**config.mk**
```make
export PLATFORM = asap7
export DESIGN_NAME = vrms_meter
export DESIGN_NICKNAME = d
export VERILOG_FILES = /design/src/rtl/vrms_meter.sv
export SDC_FILE = /design/constraint.sdc
export NUM_CORES = 1
export LEC_CHECK = 0
export ABC_CLOCK_PERIOD_IN_PS = 2700
export BUFFER_PORTS_ARGS = -buffer_cell BUFx3_ASAP7_75t_R
export CAP_MARGIN = 30
export CORE_MARGIN = 1.5
export CORE_UTILIZATION = 35
export CORNER = TC
export CTS_CLUSTER_DIAMETER = 8
export DETAILED_ROUTE_END_ITERATION = 8
export PLACE_DENSITY = 0.49
export SLEW_MARGIN = 20
export SYNTH_ARGS = -nofsm -noshare
export SYNTH_HDL_FRONTEND = slang
export SYNTH_SLANG_ARGS = --single-unit
```
**constraint.sdc**
```tcl
# times in ps, capacitances in fF
create_clock -name clk_fs -period 2700 [get_ports clk_fs]
set_input_delay 0 -clock clk_fs [delete_from_list [all_inputs] [get_ports clk_fs]]
set_output_delay 0 -clock clk_fs [all_outputs]
set_load 5 [all_outputs]
```
**src/rtl/vrms_meter.sv**
```systemverilog
// Windowed RMS / mean / peak meter for a signed sample stream: exact accumulation over
// 2^LOG2_N accepted samples, then a bit-serial restoring square root publishes all results.
module vrms_meter #(
  parameter int DATA_W = 12,
  parameter int LOG2_N = 8
) (
  input  logic                     clk_fs,
  input  logic                     rst_n,
  input  logic                     clr,
  input  logic                     data_vld,
  input  logic signed [DATA_W-1:0] data_s,
  input  logic                     irq_ack,
  output logic        [DATA_W-1:0] v_rms,
  output logic signed [DATA_W-1:0] v_mean,
  output logic signed [DATA_W-1:0] v_max,
  output logic signed [DATA_W-1:0] v_min,
  output logic                     res_vld,
  output logic                     irq,
  output logic                     overrun
);

  localparam int SQ_W  = 2*DATA_W - 1;
  localparam int SSQ_W = SQ_W + LOG2_N;
  localparam int SUM_W = DATA_W + LOG2_N;
  localparam int RAD_W = 2*DATA_W;
  localparam int REM_W = DATA_W + 2;
  localparam int IT_W  = $clog2(DATA_W);

  typedef enum logic [1:0] {S_IDLE, S_RUN, S_DONE} state_t;

  function automatic logic [SQ_W-1:0] floor_ms(input logic [SSQ_W-1:0] s);
    return SQ_W'(s >> LOG2_N);
  endfunction

  function automatic logic signed [DATA_W-1:0] floor_mean(input logic signed [SUM_W-1:0] s);
    return DATA_W'(s >>> LOG2_N);
  endfunction

  // One restoring step: bring down the next radicand bit pair, try (root*4+1).
  function automatic logic [REM_W+DATA_W-1:0] sqrt_step(input logic [REM_W-1:0]  rem,
                                                       input logic [DATA_W-1:0] root,
                                                       input logic [1:0]        pair);
    logic [REM_W-1:0] r;
    logic [REM_W-1:0] trial;
    r     = (rem << 2) | {{DATA_W{1'b0}}, pair};
    trial = {root, 2'b01};
    if (r >= trial) return {r - trial, (root << 1) | {{(DATA_W-1){1'b0}}, 1'b1}};
    else            return {r, root << 1};
  endfunction

  logic signed [SQ_W-1:0]   ds_sq_ext;
  logic signed [SUM_W-1:0]  ds_sum_ext;
  logic        [SQ_W-1:0]   sq;

  logic [LOG2_N-1:0]        cnt_q, cnt_d;
  logic [SSQ_W-1:0]         sum_sq_q, sum_sq_d;
  logic signed [SUM_W-1:0]  sum_q, sum_d;
  logic signed [DATA_W-1:0] max_q, max_d, min_q, min_d;
  logic                     close_q, close_d;

  state_t                   state_q;
  logic [RAD_W-1:0]         rad_q;
  logic [REM_W-1:0]         rem_q;
  logic [DATA_W-1:0]        root_q;
  logic [IT_W-1:0]          it_q;
  logic signed [DATA_W-1:0] mean_h_q, max_h_q, min_h_q;
  logic [DATA_W-1:0]        rms_q;
  logic signed [DATA_W-1:0] mean_q, vmax_q, vmin_q;
  logic                     res_vld_q, irq_q, overrun_q;

  assign ds_sq_ext  = {{(DATA_W-1){data_s[DATA_W-1]}}, data_s};
  assign ds_sum_ext = {{LOG2_N{data_s[DATA_W-1]}}, data_s};
  assign sq         = ds_sq_ext * ds_sq_ext;

  // Window accumulation: sample 0 of each window seeds every tracker.
  always_comb begin
    cnt_d    = cnt_q;
    sum_sq_d = sum_sq_q;
    sum_d    = sum_q;
    max_d    = max_q;
    min_d    = min_q;
    close_d  = 1'b0;
    if (clr) begin
      cnt_d = '0;
    end else if (data_vld) begin
      cnt_d   = cnt_q + LOG2_N'(1);
      close_d = &cnt_q;
      if (cnt_q == '0) begin
        sum_sq_d = {{LOG2_N{1'b0}}, sq};
        sum_d    = ds_sum_ext;
        max_d    = data_s;
        min_d    = data_s;
      end else begin
        sum_sq_d = sum_sq_q + {{LOG2_N{1'b0}}, sq};
        sum_d    = sum_q + ds_sum_ext;
        if (data_s > max_q) max_d = data_s;
        if (data_s < min_q) min_d = data_s;
      end
    end
  end

  always_ff @(posedge clk_fs or negedge rst_n) begin
    if (!rst_n) begin
      cnt_q    <= '0;
      sum_sq_q <= '0;
      sum_q    <= '0;
      max_q    <= '0;
      min_q    <= '0;
      close_q  <= 1'b0;
    end else begin
      cnt_q    <= cnt_d;
      sum_sq_q <= sum_sq_d;
      sum_q    <= sum_d;
      max_q    <= max_d;
      min_q    <= min_d;
      close_q  <= close_d;
    end
  end

  // Snapshot at the edge after window close, then DATA_W root steps, then publish.
  always_ff @(posedge clk_fs or negedge rst_n) begin
    if (!rst_n) begin
      state_q   <= S_IDLE;
      rad_q     <= '0;
      rem_q     <= '0;
      root_q    <= '0;
      it_q      <= '0;
      mean_h_q  <= '0;
      max_h_q   <= '0;
      min_h_q   <= '0;
      rms_q     <= '0;
      mean_q    <= '0;
      vmax_q    <= '0;
      vmin_q    <= '0;
      res_vld_q <= 1'b0;
      irq_q     <= 1'b0;
      overrun_q <= 1'b0;
    end else if (clr) begin
      state_q   <= S_IDLE;
      res_vld_q <= 1'b0;
      irq_q     <= 1'b0;
      overrun_q <= 1'b0;
    end else begin
      res_vld_q <= 1'b0;
      if (irq_ack && !res_vld_q) irq_q <= 1'b0;
      if (close_q && state_q != S_IDLE) overrun_q <= 1'b1;
      case (state_q)
        S_IDLE: begin
          if (close_q) begin
            rad_q    <= {1'b0, floor_ms(sum_sq_q)};
            rem_q    <= '0;
            root_q   <= '0;
            it_q     <= IT_W'(DATA_W-1);
            mean_h_q <= floor_mean(sum_q);
            max_h_q  <= max_q;
            min_h_q  <= min_q;
            state_q  <= S_RUN;
          end
        end
        S_RUN: begin
          {rem_q, root_q} <= sqrt_step(rem_q, root_q, rad_q[RAD_W-1:RAD_W-2]);
          rad_q           <= rad_q << 2;
          it_q            <= it_q - IT_W'(1);
          if (it_q == '0) state_q <= S_DONE;
        end
        S_DONE: begin
          rms_q     <= root_q;
          mean_q    <= mean_h_q;
          vmax_q    <= max_h_q;
          vmin_q    <= min_h_q;
          res_vld_q <= 1'b1;
          irq_q     <= 1'b1;
          state_q   <= S_IDLE;
        end
        default: state_q <= S_IDLE;
      endcase
    end
  end

  assign v_rms   = rms_q;
  assign v_mean  = mean_q;
  assign v_max   = vmax_q;
  assign v_min   = vmin_q;
  assign res_vld = res_vld_q;
  assign irq     = irq_q;
  assign overrun = overrun_q;

endmodule

```
**asap7_excerpts/config.mk**
```make
# From asap7/config.mk (excerpt)
# The design's config.mk overrides what is set with ?=.
export DONT_USE_CELLS          = *x1p*_ASAP7* *xp*_ASAP7*
export DONT_USE_CELLS          += SDF* ICG*
export IO_PLACER_H             ?= M4
export IO_PLACER_V             ?= M5
export MIN_ROUTING_LAYER       ?= M2
export MIN_CLK_ROUTING_LAYER   ?= M4
export MAX_ROUTING_LAYER       ?= M7
```
**asap7_excerpts/tech.lef**
```lef
# From asap7/lef/asap7_tech_1x_201209.lef (excerpt)
LAYER M1
  TYPE ROUTING ;
  DIRECTION VERTICAL ;
  PITCH 0.036 ;
  WIDTH 0.018 ;
END M1
LAYER M2
  TYPE ROUTING ;
  DIRECTION HORIZONTAL ;
  WIDTH 0.018 ;
  PITCH 0.045 0.036 ;
END M2
LAYER M3
  TYPE ROUTING ;
  DIRECTION VERTICAL ;
  PITCH 0.036 ;
  WIDTH 0.018 ;
END M3
LAYER M4
  TYPE ROUTING ;
  DIRECTION HORIZONTAL ;
  PITCH 0.048 ;
  WIDTH 0.024 ;
END M4
LAYER M5
  TYPE ROUTING ;
  DIRECTION VERTICAL ;
  PITCH 0.048 ;
  WIDTH 0.024 ;
END M5
LAYER M6
  TYPE ROUTING ;
  DIRECTION HORIZONTAL ;
  PITCH 0.064 ;
  WIDTH 0.032 ;
END M6
LAYER M7
  TYPE ROUTING ;
  DIRECTION VERTICAL ;
  PITCH 0.064 ;
  WIDTH 0.032 ;
  TYPE ROUTING ;
  DIRECTION VERTICAL ;
END M7
# From asap7/lef/asap7sc7p5t_28_R_1x_220121a.lef (excerpt)
SITE asap7sc7p5t
  CLASS CORE ;
  SIZE 0.054 BY 0.270 ;
END asap7sc7p5t
```
**asap7_excerpts/setRC.tcl**
```tcl
# From asap7/setRC.tcl (excerpt)
# kohm/um and fF/um, for estimates until the routed wires are extracted.
set_layer_rc -layer M2 -resistance 4.62311E-02 -capacitance 1.84542E-01
set_layer_rc -layer M3 -resistance 3.63251E-02 -capacitance 1.53955E-01
set_layer_rc -layer M4 -resistance 2.03083E-02 -capacitance 1.89434E-01
set_layer_rc -layer M5 -resistance 1.93005E-02 -capacitance 1.71593E-01
set_layer_rc -layer M6 -resistance 1.18619E-02 -capacitance 1.76146E-01
set_layer_rc -layer M7 -resistance 1.25311E-02 -capacitance 1.47030E-01
set_wire_rc -signal -resistance 3.23151E-02 -capacitance 1.73323E-01
set_wire_rc -clock -resistance 5.13971E-02 -capacitance 1.44549E-01
```
**asap7_excerpts/cells.lib**
```liberty
/* An excerpt, not the whole library; the values are those that the flow read. Cells: for some kinds
   of gate, the type with the most instances after synthesis (run 1). It also covers part of the
   worst setup path after synthesis (run 1). Delay tables are given for some arcs of that path, cut
   to the rows and columns near its slews and loads. Of an arc's conditions, only those that set its
   delay on the path are kept. All files have the units and conditions of the first. Other cells,
   attributes and tables are omitted. */
/* asap7/lib/NLDM/asap7sc7p5t_AO_RVT_TT_nldm_211120.lib.gz */
library (asap7sc7p5t_AO_RVT_TT_nldm_211120) {
  delay_model : table_lookup;
  capacitive_load_unit (1,ff);
  leakage_power_unit : "1pW";
  time_unit : "1ps";
  voltage_unit : "1V";
  nom_temperature : 25;
  nom_voltage : 0.7;
  operating_conditions (PVT_0P7V_25C) {
    process : 1;
    temperature : 25;
    voltage : 0.7;
  }
  cell (AO21x1_ASAP7_75t_R) {
    area : 0.08748;
    leakage_power () {
      value : 121.333;
    }
    pin (Y) {
      direction : output;
      function : "(A1 * A2) + (B)";
      max_capacitance : 46.08;
    }
    pin (A1) {
      direction : input;
      capacitance : 0.556025;
      rise_capacitance : 0.556025;
      fall_capacitance : 0.547479;
    }
    pin (A2) {
      direction : input;
      capacitance : 0.57002;
      rise_capacitance : 0.57002;
      fall_capacitance : 0.56961;
    }
    pin (B) {
      direction : input;
      capacitance : 0.570737;
      rise_capacitance : 0.56451;
      fall_capacitance : 0.570737;
    }
  }
}
/* asap7/lib/NLDM/asap7sc7p5t_INVBUF_RVT_TT_nldm_220122.lib.gz */
library (asap7sc7p5t_INVBUF_RVT_TT_nldm_211120) {
  lu_table_template (delay_template_7x7_x1) {
    variable_1 : input_net_transition;
    variable_2 : total_output_net_capacitance;
  }
  cell (INVx1_ASAP7_75t_R) {
    area : 0.04374;
    leakage_power () {
      value : 51.1588;
    }
    pin (Y) {
      direction : output;
      function : "!A";
      max_capacitance : 46.08;
      timing () {
        related_pin : "A";
        timing_sense : negative_unate;
        timing_type : combinational;
        cell_rise (delay_template_7x7_x1) {
          index_1 ("20, 40, 80");
          index_2 ("0.72, 1.44, 2.88");
          values ( \
            "11.5932, 15.2686, 21.1646", \
            "15.6899, 20.6986, 28.2361", \
            "21.0838, 28.1233, 38.7407" \
          );
        }
      }
    }
    pin (A) {
      direction : input;
      capacitance : 0.619928;
      rise_capacitance : 0.619928;
      fall_capacitance : 0.619647;
    }
  }
}
/* asap7/lib/NLDM/asap7sc7p5t_OA_RVT_TT_nldm_211120.lib.gz */
library (asap7sc7p5t_OA_RVT_TT_nldm_211120) {
  lu_table_template (delay_template_7x7_x1) {
    variable_1 : input_net_transition;
    variable_2 : total_output_net_capacitance;
  }
  cell (OA21x2_ASAP7_75t_R) {
    area : 0.10206;
    pin (Y) {
      direction : output;
      function : "(A1 * B) + (A2 * B)";
      max_capacitance : 92.16;
      timing () {
        related_pin : "A2";
        timing_sense : positive_unate;
        timing_type : combinational;
        cell_rise (delay_template_7x7_x1) {
          index_1 ("10, 20, 40");
          index_2 ("1.44, 2.88, 5.76");
          values ( \
            "21.9589, 25.6327, 31.9927", \
            "25.0815, 28.7889, 35.1427", \
            "30.4579, 34.2161, 40.6171" \
          );
        }
      }
    }
    pin (A1) {
      direction : input;
      capacitance : 0.554684;
      rise_capacitance : 0.547145;
      fall_capacitance : 0.554684;
    }
    pin (A2) {
      direction : input;
      capacitance : 0.584891;
      rise_capacitance : 0.583924;
      fall_capacitance : 0.584891;
    }
    pin (B) {
      direction : input;
      capacitance : 0.572654;
      rise_capacitance : 0.572654;
      fall_capacitance : 0.565111;
    }
  }
}
/* asap7/lib/NLDM/asap7sc7p5t_SEQ_RVT_TT_nldm_220123.lib */
library (asap7sc7p5t_SEQ_RVT_TT_nldm_220123) {
  cell (DFFASRHQNx1_ASAP7_75t_R) {
    area : 0.37908;
    leakage_power () {
      value : 288.555;
    }
    pin (QN) {
      direction : output;
      function : "IQN";
      max_capacitance : 46.08;
    }
    pin (CLK) {
      direction : input;
      capacitance : 0.462899;
      rise_capacitance : 0.462899;
      fall_capacitance : 0.461096;
    }
    pin (D) {
      direction : input;
      capacitance : 0.561679;
      rise_capacitance : 0.561679;
      fall_capacitance : 0.558755;
    }
    pin (RESETN) {
      direction : input;
      capacitance : 0.73979;
      rise_capacitance : 0.73979;
      fall_capacitance : 0.737324;
    }
    pin (SETN) {
      direction : input;
      capacitance : 1.07945;
      rise_capacitance : 1.07724;
      fall_capacitance : 1.07945;
    }
    ff (IQN,IQNN) {
      clear : "!SETN";
      clocked_on : "CLK";
      next_state : "!D";
      preset : "!RESETN";
    }
  }
}
/* asap7/lib/NLDM/asap7sc7p5t_SIMPLE_RVT_TT_nldm_211120.lib.gz */
library (asap7sc7p5t_SIMPLE_RVT_TT_nldm_211120) {
  lu_table_template (delay_template_7x7_x1) {
    variable_1 : input_net_transition;
    variable_2 : total_output_net_capacitance;
  }
  cell (AND2x2_ASAP7_75t_R) {
    area : 0.08748;
    pin (Y) {
      direction : output;
      function : "(A * B)";
      max_capacitance : 92.16;
      timing () {
        related_pin : "A";
        timing_sense : positive_unate;
        timing_type : combinational;
        cell_fall (delay_template_7x7_x1) {
          index_1 ("20, 40");
          index_2 ("1.44, 2.88");
          values ( \
            "25.4196, 28.5315", \
            "32.0602, 35.2617" \
          );
        }
      }
    }
    pin (A) {
      direction : input;
      capacitance : 0.483326;
      rise_capacitance : 0.483326;
      fall_capacitance : 0.470103;
    }
    pin (B) {
      direction : input;
      capacitance : 0.526322;
      rise_capacitance : 0.526025;
      fall_capacitance : 0.526322;
    }
  }
  cell (FAx1_ASAP7_75t_R) {
    area : 0.20412;
    pin (CON) {
      direction : output;
      function : "(!A * !B) + (!A * !CI) + (!B * !CI)";
      max_capacitance : 46.08;
    }
    pin (SN) {
      direction : output;
      function : "(A * B * !CI) + (A * !B * CI) + (!A * B * CI) + (!A * !B * !CI)";
      max_capacitance : 46.08;
      timing () {
        related_pin : "CON";
        timing_sense : negative_unate;
        timing_type : combinational_fall;
        when : "(A * B * !CI)";
        cell_fall (delay_template_7x7_x1) {
          index_1 ("80, 160, 320");
          index_2 ("2.88, 5.76, 11.52");
          values ( \
            "41.0534, 57.5739, 83.5708", \
            "54.6252, 76.8691, 110.184", \
            "71.6335, 102.424, 148.252" \
          );
        }
      }
    }
    pin (A) {
      direction : input;
      capacitance : 1.82696;
      rise_capacitance : 1.82329;
      fall_capacitance : 1.82696;
    }
    pin (B) {
      direction : input;
      capacitance : 1.99671;
      rise_capacitance : 1.99586;
      fall_capacitance : 1.99671;
    }
    pin (CI) {
      direction : input;
      capacitance : 1.49446;
      rise_capacitance : 1.4923;
      fall_capacitance : 1.49446;
    }
  }
  cell (NAND2x1_ASAP7_75t_R) {
    area : 0.08748;
    leakage_power () {
      value : 91.2355;
    }
    pin (Y) {
      direction : output;
      function : "(!A) + (!B)";
      max_capacitance : 46.08;
    }
    pin (A) {
      direction : input;
      capacitance : 0.990183;
      rise_capacitance : 0.990183;
      fall_capacitance : 0.953971;
    }
    pin (B) {
      direction : input;
      capacitance : 0.990331;
      rise_capacitance : 0.988843;
      fall_capacitance : 0.990331;
    }
  }
  cell (OR5x1_ASAP7_75t_R) {
    area : 0.11664;
    pin (Y) {
      direction : output;
      function : "(A) + (B) + (C) + (D) + (E)";
      max_capacitance : 46.08;
      timing () {
        related_pin : "E";
        timing_sense : positive_unate;
        timing_type : combinational;
        cell_fall (delay_template_7x7_x1) {
          index_1 ("10, 20");
          index_2 ("0.72, 1.44");
          values ( \
            "46.5301, 51.051", \
            "48.4148, 52.9409" \
          );
        }
      }
    }
    pin (A) {
      direction : input;
      capacitance : 0.516661;
      rise_capacitance : 0.516661;
      fall_capacitance : 0.515297;
    }
    pin (B) {
      direction : input;
      capacitance : 0.469667;
      rise_capacitance : 0.458156;
      fall_capacitance : 0.469667;
    }
    pin (C) {
      direction : input;
      capacitance : 0.468006;
      rise_capacitance : 0.456165;
      fall_capacitance : 0.468006;
    }
    pin (D) {
      direction : input;
      capacitance : 0.468636;
      rise_capacitance : 0.457041;
      fall_capacitance : 0.468636;
    }
    pin (E) {
      direction : input;
      capacitance : 0.505944;
      rise_capacitance : 0.493509;
      fall_capacitance : 0.505944;
    }
  }
}
```
# Word level (Yosys, flattened, before mapping)
# Index checks and enable logic that the tools add are counted.
word_totals:
  input_bits: 17
  register_bits: 225
  word_cells: 88
op_classes:
  eq_ne: 5
  bitwise: 2
  magnitude_cmp: 3
  n_addsub: 5
  mux: 30
  mul: 1
  n_reduce_logical: 21
ops:
  columns: ["cell", "n"]
  rows:
  - ["$mux 12", 6]
  - ["$mux 24", 2]
  - ["$pmux 12 s2", 2]
  - ["$pmux 24 s2", 1]
  - ["$add 31x23->31", 1]
  - ["$mux 31", 1]
  - ["$mul 12x12->23", 1]
  - ["$add 20x12->20", 1]
  - ["$mux 20", 1]
  - ["$mux 8", 2]
  - ["$ge 14x14->1", 1]
  - ["$or 14x2->14", 1]
  - ["$gt 12x12->1", 1]
  - ["$lt 12x12->1", 1]
  - ["$reduce_and 3->1", 4]
  - ["$reduce_bool 2->1", 6]
  - ["$sub 12x12->12", 1]
  - ["$mux 1", 9]
  - ["$add 8x1->8 const B", 1]
  - ["$logic_not 8->1", 1]
  - ["$pmux 4 s2", 1]
  - ["$reduce_and 8->1", 1]
  - ["$mux 2", 3]
  - ["$ne 3x3->1 const B", 2]
  - ["other kinds (13)", 16]

# Logic depth before layout (Yosys ltp)
# Gate-level depths: netlist (run 1).
logic_depth:
  ltp_word: 5
  depth_mapped: 30
  mapped_depth_nobuf: 27

# Worst setup path before layout (run 1)
# OpenSTA, ideal clock, no wires.
synth_path:
  path_kind: "input -> register"
  start: "in data_s[5]"
  end: "reg sum_sq_q[30]"
  arrival_time_ps: 1069.3
  t_required_ps: 2681.1
  slack_ps: 1611.7
  path_buffers: 3
  setup_time_ps: 18.9
  path_stages: 30
  path_cell_list: "BUFx2 > BUFx2 > BUFx2 > AND2x2 > FAx1 > INVx1 > AND3x1 > FAx1 > INVx1 > XNOR2x2 > FAx1 > INVx1 > FAx1 > INVx1 > FAx1 > AO21x1 > OA22x2 > OA21x2 > OA31x2 > XOR2x2 > XNOR2x2 > OR5x1 > AO211x2 > AO211x2 > AO221x1 > NAND2x1 > AO31x2 > MAJx2 > AND3x1 > OA21x2"
synth_between:
  elab_chain_len: 3
synth_lines:
  columns: ["element", "line", "rtl"]
  rows:
  - ["from (decl)", "11", "input logic signed [DATA_W-1:0] data_s,"]
  - ["$mul 12x12->23", "73", "assign sq = ds_sq_ext * ds_sq_ext;"]
  - ["$add 31x23->31", "94", "sum_sq_d = sum_sq_q + {{LOG2_N{1'b0}}, sq};"]
  - ["$mux 31", "88", "if (cnt_q == '0) begin"]
  - ["to (signal assigned)", "112", "sum_sq_q <= sum_sq_d;"]
  - ["to (decl)", "56", "logic [SSQ_W-1:0] sum_sq_q, sum_sq_d;"]
# No other way between the ends.
# A chain may end at the register's enable or synchronous reset.

# Worst setup path after layout (run 1)
layout_path:
  start: "in data_s[2]"
  end: "reg sum_sq_q[30]"
# The elaborated chain is that of the path after synthesis.

# Use of the excerpt's cells after synthesis (run 1)
synth_cell_usage:
  columns: ["cell_type", "n", "area_um2"]
  rows:
  - ["INVx1", 285, 12.466]
  - ["DFFASRHQNx1", 225, 85.293]
  - ["NAND2x1", 162, 14.172]
  - ["AO21x1", 137, 11.985]
  - ["AND2x2", 127, 11.110]
  - ["OA21x2", 110, 11.227]
  - ["FAx1", 94, 19.187]
  - ["OR5x1", 1, 0.117]
  - ["other types (36)", 857, 99.304]
  - ["all cells", 1998, 264.860]

# Worst setup path after synthesis (run 1), arc by arc
# OpenSTA, ideal clock, no wires.
synth_launch:
  path_kind: "input -> register"
  input_arrival_ps: 0.0
synth_arcs:
  columns: ["cell_type", "arc", "edge_in_out", "input_transition_ps", "output_load_fF", "arc_delay_ps", "t_out_ps"]
  rows:
  - ["BUFx2", "A->Y", "fall->fall", 0.0, 6.17, 25.8, 25.8]
  - ["BUFx2", "A->Y", "fall->fall", 25.0, 6.81, 35.5, 61.2]
  - ["BUFx2", "A->Y", "fall->fall", 27.3, 6.14, 35.1, 96.3]
  - ["AND2x2", "A->Y", "fall->fall", 25.2, 1.49, 27.2, 123.6]
  - ["FAx1", "CI->CON", "fall->rise", 10.4, 5.24, 56.2, 179.7]
  - ["FAx1", "CON->SN", "rise->fall", 108.3, 3.39, 49.1, 228.9]
  - ["INVx1", "A->Y", "fall->rise", 71.7, 1.07, 23.2, 252.1]
  - ["AND3x1", "A->Y", "rise->rise", 26.9, 1.82, 33.2, 285.3]
  - ["FAx1", "A->SN", "rise->fall", 22.4, 2.68, 79.8, 365.1]
  - ["INVx1", "A->Y", "fall->rise", 59.9, 2.15, 28.9, 393.9]
  - ["XNOR2x2", "A->Y", "rise->fall", 33.6, 1.49, 41.9, 435.8]
  - ["FAx1", "CI->CON", "fall->rise", 12.4, 4.26, 49.0, 484.8]
  - ["[8 not listed]", null, null, null, null, null, null]
  - ["OA31x2", "B1->Y", "fall->fall", 8.2, 2.10, 29.5, 724.0]
  - ["XOR2x2", "B->Y", "fall->rise", 15.6, 2.48, 39.0, 763.0]
  - ["XNOR2x2", "B->Y", "rise->fall", 17.1, 1.34, 37.2, 800.2]
  - ["OR5x1", "E->Y", "fall->fall", 12.2, 0.86, 47.8, 848.0]
  - ["AO211x2", "C->Y", "fall->fall", 17.2, 1.95, 27.2, 875.3]
  - ["AO211x2", "A2->Y", "fall->fall", 12.8, 1.60, 26.2, 901.5]
  - ["AO221x1", "B2->Y", "fall->fall", 11.2, 1.54, 33.1, 934.6]
  - ["NAND2x1", "A->Y", "fall->rise", 18.0, 4.37, 29.8, 964.4]
  - ["AO31x2", "A1->Y", "rise->rise", 45.5, 2.09, 32.4, 996.8]
  - ["MAJx2", "B->Y", "rise->rise", 16.1, 1.52, 27.9, 1024.7]
  - ["AND3x1", "C->Y", "rise->rise", 13.4, 0.58, 24.2, 1048.9]
  - ["OA21x2", "A2->Y", "rise->rise", 12.4, 0.56, 20.5, 1069.3]
synth_capture:
  arrival_time_ps: 1069.3
  t_required_ps: 2681.1
  slack_ps: 1611.7

==> impl_metrics.yaml, run 1 <==
synth:
  synth-main-ff-cell: "DFFASRHQNx1"
  yosysUniqueCellTypes: 44
  compound_cell_area_share_of_the_yosys_netlist: 0.2056
  post_synth_inst_count: 1998
  seq_area_frac_synth: 0.3220
  synth.most_common_cell: "INVx1"
  ys_seq_elements: 225
  post_synth_xor_area_fraction: 0.08731
  simple_gate_portion_of_the_synthesized_area: 0.1869
  synth_comb_area_leader: "compound AO/OA/AOI/OAI gates"
  synthAdderAreaFrac: 0.1175
  async_reset_ff_frac: 1.000
  synthesis.yosys.warnings: 1
  synth_area_leader_cell: "DFFASRHQNx1"
  synth.area.top_cells: "DFFASRHQNx1, FAx1, XNOR2x2"
  commonest_cells_in_the_synthesized_netlist: "INVx1, DFFASRHQNx1, NAND2x1, AO21x1, AND2x2"
  post-synth-top-area-fraction: 0.3220
  area_of_the_mapped_netlist_um2: 264.9
  synth.avg_cell_area_um2: 0.1326
worst_setup_path:
  flop2flop_setup_slack_ps: 1958
  r2r-start: "sum_q[0]"
  crit_path_top_delay_cell: "FAx1"
  critical_path_arrival_ps: 1175
  cpMostUsedCell: "FAx1"
  cp_slowest_stage_delay_ps: 124
  critical_path_class: "primary input to register"
  worstRegToRegCells: 22
  worstSetupStartpointType: "primary input"
  worstPathRequired_ps: 2774
  timing.critical_path.fanout_max: 29
  critical_path.endpoint_type: "register"
  worstReg2RegEnd: "sum_q[19]"
sta:
  layout_min_cycle_time_ps: 1102
  fin_worst_skew_ps: 11.61
  setup_tns_final_ps: 0
  tightest_slew_ps: 232.6
  finalSetupViolations: 0
  maxSlewHeadroom: 0.2730
  final-hold-violation-count: 0
  timing_limited_maximum_frequency_mhz: 907.8
  unrepaired_setup_endpoints_after_global_routing: "no"
  crit_share_post_route: 0.4080
  final-max-slew-violation-count: 0
  fin_worst_hold_slack_ps: 5.838
job:
  drv_cap: 0
clock_tree:
  num_clock_sinks: 225
  cts.htree.levels: 1
  clkLatencyLatePin_ps: 100
  cts.clk_slew.worst_paths_ps: 14
  clk_root_buffer_cell: "BUFx8"
  cts_buffers: 25
  tritoncts: "done"
  post-cts-setup-buffer-count: 0
  clockBufferDepth: 3
pwr:
  comb_power_share: 0.751
  cell_internal_pwr_mw: 0.4988
  seqPwrFrac: 0.122
  cell_area_power_density_nw_per_um2: 3148
  leakage_nw: 214.3
  vdd_ir_drop_max_mv: 2.106
  power.net_switching_mw: 0.4382
  switching_share: 0.4675
  pwr-share-clk: 0.128
cells_and_area:
  filler_cell_count: 3813
  syn2layout_area_growth_pct: 12.40
  drive_above_1_share: 0.3380
  largest_register_ffs: 31
  regMostFlops: "sum_sq_q"
  top_regs: "sum_sq_q x31, rad_q x24, sum_q x20"
  total_area_of_multi_input_combinational_cells_um2: 158.2
  layoutNonFillerInstCount: 2555
  register_area_um2: 85.29
  postLayoutCellArea_um2: 297.7
  finish.net_count: 2394
  n_antenna_cell: 0
place:
  numPortBuffers: 67
  gp_routability_congestion: 0.5355
  dpl-instance-area_um2: 280.2
  hpwl_um: 3916
  dpl.cell_count: 2436
routing:
  route.m4.wl_um: 314
  ratio_of_routed_vias_to_standard_cells: 7.125
  routedLengthm2_um: 2518
  drt-wirelength-per-cell_um: 2.233
  detailroute.via_count: 18200
  drt_pre_antenna_iters: 4
  drt.antenna.violating_nets: 0
  wl_m3_um: 2757
  remaining_drc_errors: 0
  first_iter_violations: 328
  drt-total-wl_um: 5706
grt:
  grt_util_all_layers: 0.07312
  grt_start_max_net_pins: 85
  grt_first_pass_wirelength_um: 9024
  first_global_vias: 16940
  overflow: 0
die:
  boundaryPins: 68
  fp-row-count: 101
  start_util: 0.3534
  die_height_um: 30.51
  die_area_um2: 930.7
  core_area_um2: 749.5
  fp.dieW_um: 30.51
status:
  outcome: "completed"
worst_hold_path:
  min-delay-start: "data_s[0]"
  timing.hold.worst_path_depth: 5
  hp-class: "primary input to register"
  worstHoldEndpoint: "max_q[0]"
==> worst max-delay path: cells and delay by family <==
family / cells / cell delay, ps
AOI/OAI and AO/OA: 9 / 258
xor gates and xnor gates: 3 / 124
buffers and inverters: 7 / 182
and+or+nand+nor: 5 / 177
adders and majority gates: 6 / 415
==> worst max-delay path by stage <==
stage	start	to
2_1_floorplan	data_s[5]	sum_sq_q[30]
3_3_place_gp	data_s[2]	sum_sq_q[30]
3_5_place_dp	data_s[2]	sum_sq_q[30]
4_1_cts	data_s[2]	sum_sq_q[30]
5_1_grt	data_s[2]	sum_sq_q[30]
6_report	data_s[2]	sum_sq_q[30]
==> area by class of cell <==
cell class	instances	share of cell area
multi-input cells	1369	0.5314
well taps	253	0.02478
inverters	285	0.04187
flip-flops and latches	225	0.2865
tie cells	225	0.03306
clock inverters	19	0.01180
clock buffers	27	0.02674
repair buffers	152	0.04378
==> metal layers <==
layer  up-vias  global-route usage  share of wire
M1        6737                   -              -
M2       10690              0.1877           0.44
M3         690              0.1474           0.48
M4          84            0.009910          0.055
M5           0             0.01114          0.020
M6           0                   0              0
M7           -                   0              0
==> stage by stage <==
stage	worst slack (ps)	power (mW)	utilization
5_1_grt	1550	0.9804	0.3972
3_5_place_dp	1540	0.8136	0.3738
4_1_cts	1609	0.9393	0.3958
2_1_floorplan	1612	0.7605	-
6_report	1598	0.9372	0.3972
3_3_place_gp	1560	0.8081	0.3738
==> cell usage in the layout, fill, tap and decap left out, types with 5 or more instances in the layout <==
master and count:
AND2x2 127, OAI21x1 32, OA21x2 110, NAND2x1 162, OR2x2 35, XNOR2x2 89
INVx1 285, BUFx16f 24, BUFx3 78, DFFASRHQNx1 225, AO21x1 137, AOI22x1 10
AO22x1 7, OR4x1 13, AND5x1 6, OR3x1 59, AO221x1 9, NOR2x1 61
AOI21x1 51, AND4x1 13, FAx1 94, OA211x2 54, AO32x1 19, OAI22x1 30
BUFx2 68, MAJx2 91, BUFx8 5, AND3x1 73, XOR2x2 53, TIEHIx1 225
==> kinds of logic (layout without fill, tap and decap cells) <==
group                    count (synthesis)  count (layout)
buffers and inverters                  403             483
other                                    1             225
flip-flops                             225             225
AND/OR/NAND/NOR                        555             555
AO/OA/AOI/OAI                          485             485
XOR/XNOR                               144             144
adder cells (fa/ha/maj)                185             185
==> power by group through the flow <==
stage | Sequential, mW | Clock (mW) | Combinational (mW)
5_1_grt | 0.115 | 0.125 | 0.740
2_1_floorplan | 0.108 | 0 | 0.653
3_5_place_dp | 0.116 | 0 | 0.698
6_report | 0.114 | 0.120 | 0.704
3_3_place_gp | 0.115 | 0 | 0.693
4_1_cts | 0.114 | 0.121 | 0.704
==> repair_timing <==
action / in CTS / in global routing
hold buffers: 68 / 1
endpoints found under the setup margin: 0 / 0
hold endpoints to repair: 199 / 12
Power figures use the tool's default switching activity.
==> inputs of run 2 (changes only) <==
ABC_CLOCK_PERIOD_IN_PS = 945   (was 2700)
PLACE_DENSITY = 0.51   (was 0.49)
clock period = 945 ps   (was 2700 ps; I/O delays follow)
==> run 2 against run 1 <==
Compared with the run above: clock-buffer cell count rose by 7; final cell count up 1.3%; clock power rose to 3.1 times the previous value; routed wire length decreased by 1.2%; die area unchanged; core utilization rose by 0.67 points; via count grew 0.50%; register-to-register slack worse by 1700 ps; non-clock buffer count increased by 30; setup slack worse by 1500 ps; sequential share of layout area shrank 0.48 points; combinational power increased to 3.0 times the previous value.
==> impl_metrics.yaml, run 2 (synthesis gave the netlist of run 1 again) <==
pwr:
  switching_share: 0.4548
  pwr-share-clk: 0.133
  leakage_nw: 220.5
  comb_power_share: 0.749
  vdd_ir_drop_max_mv: 5.555
  cell_internal_pwr_mw: 1.512
  power.net_switching_mw: 1.262
  cell_area_power_density_nw_per_um2: 9162
  seqPwrFrac: 0.117
worst_setup_path:
  cp_slowest_stage_delay_ps: 87
  worstPathRequired_ps: 1020
  crit_path_top_delay_cell: "FAx1"
  critical_path.endpoint_type: "register"
  critical_path_arrival_ps: 967
  timing.critical_path.fanout_max: 28
  worstSetupStartpointType: "primary input"
  critical_path_class: "primary input to register"
routing:
  detailroute.via_count: 18300
  ratio_of_routed_vias_to_standard_cells: 7.066
  remaining_drc_errors: 0
  drt_pre_antenna_iters: 4
  first_iter_violations: 407
  drt.antenna.violating_nets: 0
  drt-wirelength-per-cell_um: 2.178
  drt-total-wl_um: 5639
die:
  die_area_um2: 930.7
  fp.dieW_um: 30.51
  boundaryPins: 68
  fp-row-count: 101
  start_util: 0.3534
  core_area_um2: 749.5
  die_height_um: 30.51
clock_tree:
  post-cts-setup-buffer-count: 0
  cts.clk_slew.worst_paths_ps: 14
  cts.htree.levels: 1
  tritoncts: "done"
  count_of_hold_buffers_inserted_by_post_cts_repair: 59
  num_clock_sinks: 225
  clockBufferDepth: 3
  clk_root_buffer_cell: "BUFx8"
  clkLatencyLatePin_ps: 100
  cts_buffers: 27
sta:
  setup_tns_final_ps: 0
  crit_share_post_route: 0.9446
  fin_worst_hold_slack_ps: 10.15
  layout_min_cycle_time_ps: 892.6
  finalSetupViolations: 0
  final-max-slew-violation-count: 0
  final-hold-violation-count: 0
  tightest_slew_ps: 234.7
  timing_limited_maximum_frequency_mhz: 1120
  fin_worst_skew_ps: 11.91
  maxSlewHeadroom: 0.2666
  unrepaired_setup_endpoints_after_global_routing: "no"
grt:
  grt.m3_usage: 0.1509
  grt_first_pass_wirelength_um: 8991
  globalRoute.busiestLayer: "M2"
  grt_use_m2: 0.1817
  first_global_vias: 17110
  grt_util_m4: 0.009993
  grt_start_max_net_pins: 137
  overflow: 0
  grt_util_all_layers: 0.07246
place:
  hpwl_um: 4003
  gp_routability_congestion: 0.5500
  numPortBuffers: 67
  dpl-instance-area_um2: 284.7
cells_and_area:
  largest_register_ffs: 31
  drive_above_1_share: 0.3489
  mostFrequentLayoutCells: "INVx1, DFFASRHQNx1, TIEHIx1, NAND2x1, AO21x1"
  final_common_cell: "INVx1"
  top_regs: "sum_sq_q x31, rad_q x24, sum_q x20"
  postLayoutCellArea_um2: 302.7
  regMostFlops: "sum_sq_q"
  finish.net_count: 2426
  syn2layout_area_growth_pct: 14.30
  n_antenna_cell: 0
job:
  drv_cap: 0
worst_hold_path:
  hp-class: "primary input to register"
status:
  outcome: "completed"
==> run 2: cell count changes in the layout (fill, tap and decap cells not counted), sizes merged <==
| cell | change |
|---|---|
| CKINVDC | +2 |
| BUF | +37 |
| INV | -5 |
==> run 2: metrics by stage <==
| stage | worst slack, ps | cells | total power [mW] | util |
|---|---|---|---|---|
| finish | 52.39 | 2589 | 2.774 | 0.4039 |
| global route | 12.61 | 2589 | 2.899 | 0.4039 |
| CTS | 56.54 | 2587 | 2.786 | 0.4032 |
| detailed placement | -8.230 | 2478 | 2.401 | 0.3798 |
| global placement | 1.786 | 2476 | 2.383 | 0.3794 |
| floorplan | -83.07 | 2222 | 2.193 | - |
==> run 2: path summary, 6_finish.rpt <==
check | end | depth (start not counted) | from | slack [ps]
max | sum_sq_q[27] | 28 | data_s[2] | 52
min | overrun | 8 | clr | 10
max reg2reg | sum_q[19] | 22 | sum_q[0] | 211
min reg2reg | rem_q[10] | 1 | rem_q[10] | 56
max in group asynchronous | sum_sq_q[8] | 9 | rst_n | 800
min in group asynchronous | mean_h_q[10] | 8 | rst_n | 16
==> run 2: power groups by stage <==
stage          clock network [mW]  logic (mW)  registers [mW]
6_report                    0.370        2.08           0.325
5_1_grt                     0.387        2.18           0.329
4_1_cts                     0.376        2.08           0.325
3_5_place_dp                    0        2.07           0.330
3_3_place_gp                    0        2.05           0.329
2_1_floorplan                   0        1.89           0.307
==> run 2: per-layer routing <==
layer,routed length [um],share of wire,vias up
M1,-,-,6804
M2,2383,0.42,10740
M3,2834,0.50,661
M4,330,0.059,91
M5,91,0.016,0
M6,0,0,0
M7,0,0,-
==> run 2: cell type report <==
type / count / area, um2
fillers: 3807 / 446.8
tie cells: 225 / 9.842
flip-flops and latches: 225 / 85.29
repair buffers: 182 / 16.08
clock buffers: 34 / 9.229
well taps: 253 / 7.377
multi-input cells: 1369 / 158.5
inverters: 285 / 12.47
clock inverters: 16 / 3.937
==> run 2: critical path, delay by kind of cell <==
kind | cells | cell delay [ps]
simple gates | 8 | 234
buf+inv | 7 | 138
fa+ha+maj | 7 | 390
compound gates | 4 | 126
xor+xnor | 2 | 66
==> inputs of run 3 (changes only) <==
REMOVE_ABC_BUFFERS = 1   (was default)
==> run 3 against run 2 <==
Compared with the run above: sequential cell count stayed put; power is 1.0% lower; via count is 0.54% higher; critical endpoint is now sum_sq_q[20]; final cell count is 0.54% higher; largest cell class unchanged; design area is 0.21% lower; combinational power hardly changed; hold slack worse by 4.8 ps; sequential power hardly changed; die area stayed put; register-to-register slack worse by 19 ps; clock-buffer cell count is 5 lower; highest routed layer unchanged.
==> impl_metrics.yaml, run 3 (synthesis gave the netlist of run 1 again) <==
worst_setup_path:
  timing.critical_path.fanout_max: 17
  r2r-start: "sum_q[0]"
  cp_slowest_stage_delay_ps: 86
  worstRegToRegCells: 22
  critical_path_depth: 33
  critical_path_arrival_ps: 972
  worstSetupStartpointType: "primary input"
  crit_family: "adder cells"
  critical_path.startpoint: "data_s[0]"
  crit_path_top_delay_cell: "FAx1"
  critical_path.endpoint_type: "register"
  worstPathRequired_ps: 1010
  critical_path_class: "primary input to register"
  worst-path-buf-inv: 12
clock_tree:
  tritoncts: "done"
  clockBufferDepth: 3
  cts.htree.levels: 1
  num_clock_sinks: 225
  cts_buffers: 25
  clk_root_buffer_cell: "BUFx8"
  clkLatencyLatePin_ps: 102
  cts.clk_slew.worst_paths_ps: 15
cells_and_area:
  largest_register_ffs: 31
  final_common_cell: "INVx1"
  regMostFlops: "sum_sq_q"
  top_regs: "sum_sq_q x31, rad_q x24, sum_q x20"
  postLayoutCellArea_um2: 302.1
  finish.net_count: 2442
  final_core_util: 0.4030
  syn2layout_area_growth_pct: 14.06
  mostFrequentLayoutCells: "INVx1, DFFASRHQNx1, TIEHIx1, NAND2x1, AO21x1"
  drive_above_1_share: 0.3515
  n_antenna_cell: 0
die:
  start_util: 0.3534
  die_area_um2: 930.7
  core_area_um2: 749.5
  fp.dieW_um: 30.51
  boundaryPins: 68
  fp-row-count: 101
  die_height_um: 30.51
sta:
  fin_worst_hold_slack_ps: 5.306
  setup_ws_ps: 38.41
  layout_min_cycle_time_ps: 906.6
  maxSlewHeadroom: 0.2473
  fin_worst_skew_ps: 13.39
  final-hold-violation-count: 0
  tightest_slew_ps: 240.9
  crit_share_post_route: 0.9594
  finalSetupViolations: 0
  unrepaired_setup_endpoints_after_global_routing: "no"
  timing_limited_maximum_frequency_mhz: 1103
  final-max-slew-violation-count: 0
job:
  drv_cap: 0
routing:
  detailroute.via_count: 18390
  first_iter_violations: 468
  drt_pre_antenna_iters: 4
  routedLengthm2_um: 2384
  drt-total-wl_um: 5706
  drt.antenna.violating_nets: 0
  wl_m3_um: 2861
  ratio_of_routed_vias_to_standard_cells: 7.066
  drt-wirelength-per-cell_um: 2.192
  route.m4.wl_um: 369
  remaining_drc_errors: 0
grt:
  grt_start_max_net_pins: 83
  overflow: 0
  first_global_vias: 17280
  grt_first_pass_wirelength_um: 9043
  grt_util_all_layers: 0.07293
status:
  outcome: "completed"
place:
  hpwl_um: 3986
  numPortBuffers: 67
  place_ws_ps: -42.74
  dpl-instance-area_um2: 284.9
  gp_routability_congestion: 0.5495
pwr:
  leakage_nw: 221.5
  vdd_ir_drop_max_mv: 4.898
  total_power_mw: 2.745
  cell_area_power_density_nw_per_um2: 9088
worst_hold_path:
  hp-class: "primary input to register"
  min-delay-start: "data_s[7]"
  timing.hold.worst_path_depth: 5
-- run 3: changes by cell type in the layout (fill, tap and decap cells not counted), sizes merged --
cell     before  now
CKINVDC       9    5
BUF         216  229
INV         292  297
-- run 3: cell type report --
class,instances,area [um2]
tie cells,225,9.842
clock buffers,29,8.136
fillers,3757,447.4
multi-input cells,1369,158.2
well taps,253,7.377
clock inverters,17,3.222
flip-flops and latches,225,85.29
repair buffers,200,17.55
inverters,285,12.47
-- run 3: repair_timing --
item,4_1_cts,5_1_grt
hold buffers,63,0
setup buffers,0,5
hold endpoints to repair,148,0
setup endpoints to repair,0,7
-- run 3: routing by layer --
layer  global-route usage  vias to the layer above  part of all wire
M1                      -                     6830                 -
M2                 0.1800                    10790              0.42
M3                 0.1517                      702              0.50
M4                0.01357                       77             0.065
M5               0.008876                        0             0.016
M6                      0                        0                 0
M7                      0                        -                 0
-- run 3: report_power, final --
| part | internal [mW] | leakage [nW] | switching (mW) |
|---|---|---|---|
| clock network | 0.197 | 15.8 | 0.150 |
| registers | 0.272 | 38.6 | 0.0536 |
| logic | 1.02 | 167 | 1.06 |
-- run 3: tightest hold or removal path, delay by kind of cell --
family,cells,cell delay [ps]
AO/OA/AOI/OAI,1,25
buffers and inverters,4,91
-- run 3: worst paths after layout --
kind,to,slack [ps]
max,sum_sq_q[20],38
min,min_q[7],5
max reg2reg,sum_q[19],192
min reg2reg,rad_q[0],57
max in group asynchronous,v_max[10],835
min in group asynchronous,v_rms[4],14
-- run 3: through the flow --
step / setup TNS, ps / std cells
after global routing: 0 / 2603
after floorplan: -410.7 / 2104
final: 0 / 2603
after global placement: -110.0 / 2486
after CTS: 0 / 2595
after detailed placement: -268.1 / 2486
